[src/rtl/mux_scan_sampler.sv]
// Scan controller for a 4-to-1 mux: steps the select lines through channels 0..3,
// samples w after SETTLE cycles per channel and offers the 4-bit word over valid/ready.
module mux_scan_sampler #(
    parameter int unsigned SETTLE = 2
) (
    input  logic       clk,
    input  logic       rst,
    input  logic       start,
    input  logic       continuous,
    input  logic       w,
    output logic       s0,
    output logic       s1,
    output logic [3:0] word,
    output logic       valid,
    input  logic       ready,
    output logic       busy,
    output logic       overrun
);

    typedef enum logic {
        IDLE,
        SCAN
    } state_t;

    localparam logic [3:0] LAST_CNT = 4'(SETTLE - 1);

    state_t     state_q, state_d;
    logic [1:0] ch_q, ch_d;
    logic [3:0] cnt_q, cnt_d;
    logic [3:0] shift_q, shift_d;
    logic [3:0] word_q, word_d;
    logic       valid_q, valid_d;
    logic       overrun_q, overrun_d;
    logic [3:0] assembled;

    always_comb begin
        // NOTE: every variable gets its hold value first so no path through the
        // case statement leaves one unassigned, which would infer a latch.
        state_d   = state_q;
        ch_d      = ch_q;
        cnt_d     = cnt_q;
        shift_d   = shift_q;
        word_d    = word_q;
        valid_d   = valid_q;
        overrun_d = overrun_q;
        assembled = shift_q;

        // A consumed word clears valid; a word loaded on the same edge re-sets it below.
        if (valid_q && ready) begin
            valid_d = 1'b0;
        end

        unique case (state_q)
            IDLE: begin
                if (start) begin
                    state_d   = SCAN;
                    ch_d      = 2'd0;
                    cnt_d     = 4'd0;
                    overrun_d = 1'b0;
                end
            end
            SCAN: begin
                if (cnt_q == LAST_CNT) begin
                    cnt_d         = 4'd0;
                    assembled[ch_q] = w;
                    shift_d       = assembled;
                    ch_d          = ch_q + 2'd1;
                    if (ch_q == 2'd3) begin
                        // Drop the finished word if the previous one is still unconsumed.
                        if (!valid_q || ready) begin
                            word_d  = assembled;
                            valid_d = 1'b1;
                        end else begin
                            overrun_d = 1'b1;
                        end
                        if (!continuous) begin
                            state_d = IDLE;
                        end
                    end
                end else begin
                    cnt_d = cnt_q + 4'd1;
                end
            end
            default: state_d = IDLE;
        endcase
    end

    // NOTE: sequential state uses non-blocking assignments so every register
    // samples the pre-edge values regardless of statement order.
    always_ff @(posedge clk or posedge rst) begin
        if (rst) begin
            state_q   <= IDLE;
            ch_q      <= 2'd0;
            cnt_q     <= 4'd0;
            shift_q   <= 4'd0;
            word_q    <= 4'd0;
            valid_q   <= 1'b0;
            overrun_q <= 1'b0;
        end else begin
            state_q   <= state_d;
            ch_q      <= ch_d;
            cnt_q     <= cnt_d;
            shift_q   <= shift_d;
            word_q    <= word_d;
            valid_q   <= valid_d;
            overrun_q <= overrun_d;
        end
    end

    assign s0      = ch_q[0];
    assign s1      = ch_q[1];
    assign word    = word_q;
    assign valid   = valid_q;
    assign busy    = (state_q == SCAN);
    assign overrun = overrun_q;

endmodule

[config.mk]
export PLATFORM = ihp-sg13g2
export DESIGN_NAME = mux_scan_sampler
export DESIGN_NICKNAME = d
export VERILOG_FILES = /design/src/rtl/mux_scan_sampler.sv
export SDC_FILE = /design/constraint.sdc
export NUM_CORES = 1
export LEC_CHECK = 0
export BUFFER_PORTS_ARGS = -buffer_cell sg13g2_buf_4
export CORE_AREA = 20 20 83 86
export CTS_CLUSTER_DIAMETER = 80
export DETAILED_ROUTE_END_ITERATION = 8
export DIE_AREA = 0 0 103 106
export GPL_ROUTABILITY_DRIVEN = 1
export PLACE_DENSITY_LB_ADDON = 0.25
export SLEW_MARGIN = 20
export SYNTH_ARGS = -nofsm -noshare
export SYNTH_HDL_FRONTEND = slang
export SYNTH_SLANG_ARGS = --single-unit
[constraint.sdc]
create_clock -name clk -period 1.6 [get_ports clk]
set_input_delay 0.48 -clock clk [delete_from_list [all_inputs] [get_ports clk]]
set_output_delay 0.48 -clock clk [all_outputs]
set_load 0.03 [all_outputs]
Word-level counts from Yosys, hierarchy flattened
Cells that the tools add are included.
{"block": "totals", "reg_bits": 17, "latchBits": 0, "ram_bits": 0, "romBits": 0, "in_bits": 6, "out_inout_bits": 9, "word_cells": 50, "memories": 0}
{"block": "op_classes", "n_addsub": 2, "multipliers": 0, "div": 0, "n_lt_le_gt_ge": 2, "eq_ne": 6, "shifts": 0, "mux": 24, "n_bitwise": 1, "reduce_logical": 8}
{"cell": "$mux W1", "count": 14}
{"cell": "$mux W4", "count": 2}
{"cell": "$pmux W4 S2", "count": 1}
{"cell": "$reduce_and A4 Y1", "count": 2}
{"cell": "$add A4 B1 Y4 const B", "count": 1}
{"cell": "$bwmux W4", "count": 1}
{"cell": "$eq A4 B1 Y1 const B", "count": 1}
{"cell": "$mux W2", "count": 2}
{"cell": "$ne A2 B1 Y1 const B", "count": 2}
{"cell": "$ne A2 B2 Y1 const B", "count": 2}
{"cell": "$pmux W1 S2", "count": 2}
{"cell": "$pmux W2 S2", "count": 1}
{"cell": "$reduce_and A2 Y1", "count": 2}
{"cell": "$lt A2 B3 Y1 const B", "count": 1}
{"cell": "$add A2 B1 Y2 const B", "count": 1}
{"cell": "$demux W1 S2", "count": 1}
{"cell": "$eq A2 B2 Y1 const B", "count": 1}
{"cell": "$ge A2 B1 Y1 const B", "count": 1}
{"cell": "$logic_and A1 B1 Y1", "count": 2}
{"cell": "$logic_not A1 Y1", "count": 1}
{"cell": "$logic_or A1 B1 Y1", "count": 1}
{"cell": "$not A1 Y1", "count": 1}

Logic depth before layout (Yosys ltp)
Gate-level depths: netlist of run 1.
{"block": "depth", "depth_word": 6, "mapped_depth": 4, "depth_no_buf": 3}

Least setup slack after synthesis of run 1
OpenSTA, ideal clock, no wires.
{"block": "synth_timing", "kind": "reg2reg", "startpoint": "reg state_q, in the netlist busy", "endpoint": "reg word_q[0], in the netlist word[0]", "setup_ps": 122, "arrival_time_ps": 965, "path_slack_ps": 513, "stages_incl_launch_ff": 5, "n_path_buf": 1, "period_less_slack_ps": 1087, "cell_sequence": "dfrbpq_1 -> nand3b_1 -> buf_4 -> nor4_2 -> mux2_1"}
{"block": "synth_between", "elab_chain_len": 1}
{"item": "start, declared", "line_no": "27", "rtl": "state_t state_q, state_d;"}
{"item": "start signal, assigned", "line_no": "100", "rtl": "state_q <= state_d;"}
{"item": "$reduce_and A4 Y1 (no source line)"}
{"item": "end signal, assigned", "line_no": "104", "rtl": "word_q <= word_d;"}
{"item": "end, declared", "line_no": "31", "rtl": "logic [3:0] word_q, word_d;"}
No other way between the ends.
A chain may end at the register's enable or synchronous reset.

Worst setup path in the final report of run 1
{"block": "layout_timing", "startpoint": "reg state_q, in the netlist busy", "endpoint": "out busy"}
{"item": "end, declared", "line_no": "16", "rtl": "output logic busy,"}
No word-level cell between the ends.

==> flow_summary.yaml, run 1 <==
worst_hold_path:
  hold_path_class: "reg2reg"
  min_path_cells: 2
  holdCritStartpoint: "overrun"
  holdPathEnd: "overrun"
synthesis:
  seq_area_frac_synth_pct: 55.53
  ys_ff_latch: 16
  postSynthAreaPerCell_um2: 19.34
  synthCells: 73
  yosysTopAreaCell: "dfrbpq_1"
  synth_cell_type_count: 23
  yosysWarnings: 1
  ys_top_cells_by_area: "dfrbpq_1 56%, mux2_1 13%, o21ai_1 4.5%, inv_1 3.5%, nor2b_1 2.6%"
  synthesis.area_um2: 1412
  synth_top_area_share_pct: 55.53
  syn_nets: 79
clock_network:
  clk_pin_slew_worst_paths_ns: 0.05
  cts_sinks: 16
  cts_resized: 0
  ctsHoldBuffers: 0
  postCtsSetupBuffers: 0
  cts_made_buffers: 5
  ctsHtreeMaxLevel: 2
  cts_tree: "done"
  clk_path_buf_depth: 2
  root_buffer: "buf_2"
  insertion_delay_ns: 0.18
floorplan:
  start_util_pct: 37.40
  row_count: 16
  taps: 0
  fp.dieW_um: 103
  die_h_um: 106
  ios: 15
  dieArea_um2: 10920
  core_um2: 3774
global_routing:
  grt_overflow: 0
  grt_first_pass_wirelength_um: 3477
  use_metal4_pct: 0
  use_metal3_pct: 4.740
  track_usage_pct: 3.044
  antenna_found_initial: 0
  first_global_vias: 623
  grt_start_max_net_pins: 9
  grt_use_metal2_pct: 7.908
  grt_busiest_layer: "Metal2"
timing:
  worst_slack_ns: 0.4664
  fmax_mhz: 882.1
  finalClockSkew_ns: 0.004422
  tightest_slew_ns: 0.2577
  setup_tns_ns: 0
  final-max-slew-violation-count: 0
  fin_crit_sh_pct: 70.85
  slew_headroom_pct: 89.72
  min_period_ns: 1.134
  rsz0062_at_grt: "no"
  drv_fanout: 0
  hold_viol_final: 0
  setup_viol: 0
power:
  leakagePower_nw: 137.2
  vdd_drop_max_mv: 8.295
  power.density_nw_per_um2: 920.0
layout:
  stdcell_area_um2: 1675
  fillers: 243
  area_growth_pct: 18.64
  finalNetCount: 104
  final_common_cell: "dfrbpq_1"
  fin_cells: 96
  n_antenna_cell: 0
  fin_util_pct: 44.38
  drive_gt1_share_pct: 22.92
  most-common-layout-cells: "16 x dfrbpq_1, 14 x buf_4, 10 x mux2_1, 9 x inv_1, 7 x o21ai_1"
worst_setup_path:
  reg2reg_depth: 4
  criticalPathCategory: "reg2out"
  reg2reg_from: "cnt_q[2]"
  cp.arrival_ns: 0.65
  cp.required_ns: 1.12
  end_kind: "output port"
  reg2reg_slack_ns: 0.52
  r2r_end: "word[1]"
  startpoint: "busy"
  cp-start-kind: "flip-flop"
  cp_max_fo: 8
drt:
  wl_metal2_um: 1119
  drt_pass1_iterations: 4
  drtIter0Drc: 18
  wl_per_cell_um: 21.19
  routed_wl_um: 2034
  metal4_length_um: 22
  vias_per_cell: 5.594
  vias: 537
  dr_wl_metal3_um: 892
  drc: 0
  postRouteAntennaNets: 0
flow_run:
  max-cap-violations: 0
placed_design:
  dp_hpwl_um: 1648
  portBuffers: 14
  dpl_cell_area_um2: 1629
  dp_slack_ns: 0.4176
  gp_congestion: 0.4776
  numPlacedInstances: 91
run_status:
  status: "finished, final reports clean"
## area by class of cell
cell class / count / area [µm²] / area share, %
clock buffer: 5 / 45.36 / 2.709
inverter: 9 / 48.99 / 2.925
multi-input combinational: 46 / 549.8 / 32.83
sequential: 16 / 783.8 / 46.80
timing repair buffer: 20 / 246.8 / 14.73
## synth_stat cells
library cell and count:
nor2_1 3, or2_1 2, nand3b_1 1, or3_1 1, nor2b_1 4, nor4_2 1
mux2_1 10, a21oi_1 3, a21o_1 1, buf_4 2, nand4_1 1, nand2_1 2
a22oi_1 1, nor4_1 1, nand2b_1 2, nor3_1 1, xnor2_1 1, o21ai_1 7
nand3_1 1, or4_1 1, inv_1 9, dfrbpq_1 16, or3_2 2
## logic make-up after synthesis
family,share of synthesized area (%)
flops,55.53
mux,12.85
xor+xnor,1.028
simple gates,16.97
buf+inv,5.527
compound gates,8.095
## critical path: stages, from the launching register on
cell,delay [ns]
dfrbpq_1,0.19
buf_1,0.14
buf_4,0.15
## sequential cells by signal, summed over array words and instances (netlist names)
name     count
valid        1
cnt_q        4
busy         1
ch_q         2
overrun      1
shift_q      3
word         4
## worst max path at each step
| stage | slack [ns] | to | depth (start not counted) |
|---|---|---|---|
| after floorplan | 0.51 | word[0] | 4 |
| after global placement | 0.42 | word[0] | 4 |
| after detailed placement | 0.42 | word[1] | 4 |
| after CTS | 0.45 | busy | 2 |
| after global routing | 0.39 | busy | 2 |
| final | 0.47 | busy | 2 |
## per-layer routing
metal | up-vias | part of all wire (%)
Metal4 | 0 | 1.1
Metal1 | 309 | -
Metal5 | - | 0
Metal3 | 7 | 44
Metal2 | 221 | 55
## metrics by stage
| step | hold WS, ns | total power, mW |
|---|---|---|
| 5_1_grt | 0.3092 | 1.633 |
| 4_1_cts | 0.2996 | 1.563 |
| 3_5_place_dp | 0.2860 | 1.420 |
| 3_3_place_gp | 0.2945 | 1.415 |
| 2_1_floorplan | 0.2831 | 1.252 |
| 6_report | 0.2934 | 1.541 |
## power breakdown
part           switching (mW)  total (mW)  internal, mW
clock network          0.0806       0.142        0.0616
logic                   0.260       0.539         0.279
registers              0.0791       0.860         0.781
Power figures use the tool's default switching activity.
==> run 2: changes to the inputs <==
--- a/config.mk
+++ b/config.mk
@@ -5,6 +5,7 @@
 export SDC_FILE = /design/constraint.sdc
 export NUM_CORES = 1
 export LEC_CHECK = 0
+export ABC_AREA = 1
 export BUFFER_PORTS_ARGS = -buffer_cell sg13g2_buf_4
 export CORE_AREA = 20 20 83 86
 export CTS_CLUSTER_DIAMETER = 80
==> constraint.sdc (replaced) <==
create_clock -name clk -period 1.05 [get_ports clk]
set_input_delay 0.315 -clock clk [delete_from_list [all_inputs] [get_ports clk]]
set_output_delay 0.315 -clock clk [all_outputs]
set_load 0.03 [all_outputs]
==> run 2 against run 1 <==
  * Sequential share of layout area fell by 0.44 points
  * Combinational power increased by 39%
  * Non-clock buffer count grew 1
  * Worst setup slack lost 0.34 ns
  * Sequential cell count rose by 1
  * Routed wire length up 24%
==> flow_summary.yaml, run 2 <==
layout:
  most-common-layout-cells: "24 x nand2_1, 17 x dfrbpq_1, 15 x inv_1, 14 x buf_4, 13 x o21ai_1"
  final_common_cell: "nand2_1"
  finalNetCount: 127
  fin_util_pct: 47.60
  fillers: 242
  drive_gt1_share_pct: 23.77
  area_growth_pct: 20.73
  n_antenna_cell: 0
worst_setup_path:
  cp.required_ns: 0.73
  cp.arrival_ns: 0.61
  cp-start-kind: "flip-flop"
  end_kind: "output port"
  criticalPathCategory: "reg2out"
  cp_max_fo: 6
global_routing:
  track_usage_pct: 3.853
  grt_first_pass_wirelength_um: 4413
  first_global_vias: 763
  grt_use_metal2_pct: 8.552
  grt_start_max_net_pins: 9
  antenna_found_initial: 0
  grt_overflow: 0
  use_metal3_pct: 7.044
  use_metal4_pct: 0
  grt_busiest_layer: "Metal2"
synthesis:
  synth_top_area_share_pct: 55.98
  synthesis.area_um2: 1488
  seq_area_frac_synth_pct: 55.98
  yosys.cell_count.top_type: "nand2_1"
  syn_nets: 100
  synth_cell_type_count: 15
  synthTopCellsByCount: "24 x nand2_1, 17 x dfrbpq_1, 13 x o21ai_1, 12 x inv_1, 6 x nand3_1"
  ys.flop_type: "dfrbpq_1"
  synthCells: 94
  yosysWarnings: 1
  ys_top_cells_by_area: "dfrbpq_1 56%, nand2_1 12%, o21ai_1 7.9%, inv_1 4.4%, mux2_1 3.7%"
  postSynthAreaPerCell_um2: 15.83
  yosysTopAreaCell: "dfrbpq_1"
  ys_ff_latch: 17
floorplan:
  taps: 0
  core_um2: 3774
  ios: 15
  die_h_um: 106
  row_count: 16
  dieArea_um2: 10920
  fp.dieW_um: 103
  start_util_pct: 39.42
clock_network:
  cts_sinks: 17
  clk_path_buf_depth: 2
  root_buffer: "buf_2"
  cts_made_buffers: 5
  cts_tree: "done"
  clk_pin_slew_worst_paths_ns: 0.05
  ctsHtreeMaxLevel: 2
  insertion_delay_ns: 0.19
run_status:
  status: "finished, final reports clean"
drt:
  postRouteAntennaNets: 0
  wl_per_cell_um: 20.70
  drc: 0
  vias_per_cell: 5.459
  routed_wl_um: 2526
  drt_pass1_iterations: 4
  drtIter0Drc: 36
  vias: 666
worst_hold_path:
  hold_path_class: "reg2reg"
timing:
  hold_viol_final: 0
  fin_crit_sh_pct: 88.27
  finalClockSkew_ns: 0.004970
  setup_tns_ns: 0
  drv_fanout: 0
  timing.hold.ws_ns: 0.2982
  setup_viol: 0
  min_period_ns: 0.9268
  final-max-slew-violation-count: 0
  slew_headroom_pct: 93.11
  fmax_mhz: 1079
  tightest_slew_ns: 0.1727
  rsz0062_at_grt: "no"
placed_design:
  dp_hpwl_um: 1908
  portBuffers: 14
  gp_congestion: 0.4986
power:
  finalPower_mw: 2.364
  vdd_drop_max_mv: 8.876
  leakagePower_nw: 129.7
  power.density_nw_per_um2: 1316
flow_run:
  max-cap-violations: 0
## run 2: cell count changes in the layout (fill, tap and decap cells not counted), moves of 3 or more
cell	before	now
nand2_1	2	24
mux2_1	10	3
inv_1	9	15
o21ai_1	7	13
nand3_1	1	6
buf_2	5	9
nor2_2	0	4
nor2b_1	4	0
buf_1	6	3
## run 2: repair_timing
| action | in CTS | in global routing |
|---|---|---|
| resized for setup | 0 | 1 |
| setup buffers | 0 | 1 |
| setup endpoints to repair | 0 | 2 |
| hold buffers | 0 | 0 |
## run 2: path summary, 6_finish.rpt
| check | from | to | slack [ns] | cells after the start |
|---|---|---|---|---|
| setup reg to reg | cnt_q[0] | word[0] | 0.15 | 7 |
| setup / recovery | busy | busy | 0.12 | 2 |
| hold reg to reg | word[2] | word[2] | 0.30 | 2 |
| hold / removal | word[2] | word[2] | 0.30 | 2 |
| min in group asynchronous | rst | overrun | 0.34 | 2 |
| max in group asynchronous | rst | word[2] | 0.50 | 3 |
## run 2: area by class of cell
cell class	count	area (µm²)	share of cell area, %
clock buffer	5	45.36	2.525
clock inverter	3	16.33	0.9091
inverter	13	72.58	4.040
multi-input combinational	63	567.9	31.62
sequential	17	832.8	46.36
timing repair buffer	21	261.3	14.55
## run 2: worst max-delay path, stage by stage, from the launching register on
cell and delay (ns):
dfrbpq_1 0.20, buf_2 0.11, buf_4 0.12
## run 2: per-stage QoR
step,cells,setup slack (ns),area (µm²)
final,122,0.1232,1796
after global routing,122,0.008786,1796
after CTS,121,0.04994,1785
after detailed placement,113,0.1266,1724
after global placement,113,0.1528,1724
after floorplan,94,0.1691,1488
## run 2: routing by layer
metal | wire length [µm] | part of all wire (%)
Metal5 | 0 | 0
Metal4 | 29 | 1.1
Metal3 | 1279 | 51
Metal2 | 1217 | 48
## run 2: cell families after synthesis
family,after synthesis,synth area share [%]
buffers and inverters,14,5.854
flip-flops,17,55.98
AND/OR/NAND/NOR,43,24.15
multiplexers,3,3.659
AO/OA/AOI/OAI,17,10.37
## run 2: power by group
part	total (mW)	switching, mW	internal [mW]
Clock	0.254	0.151	0.103
Sequential	1.36	0.128	1.23
Combinational	0.748	0.423	0.325
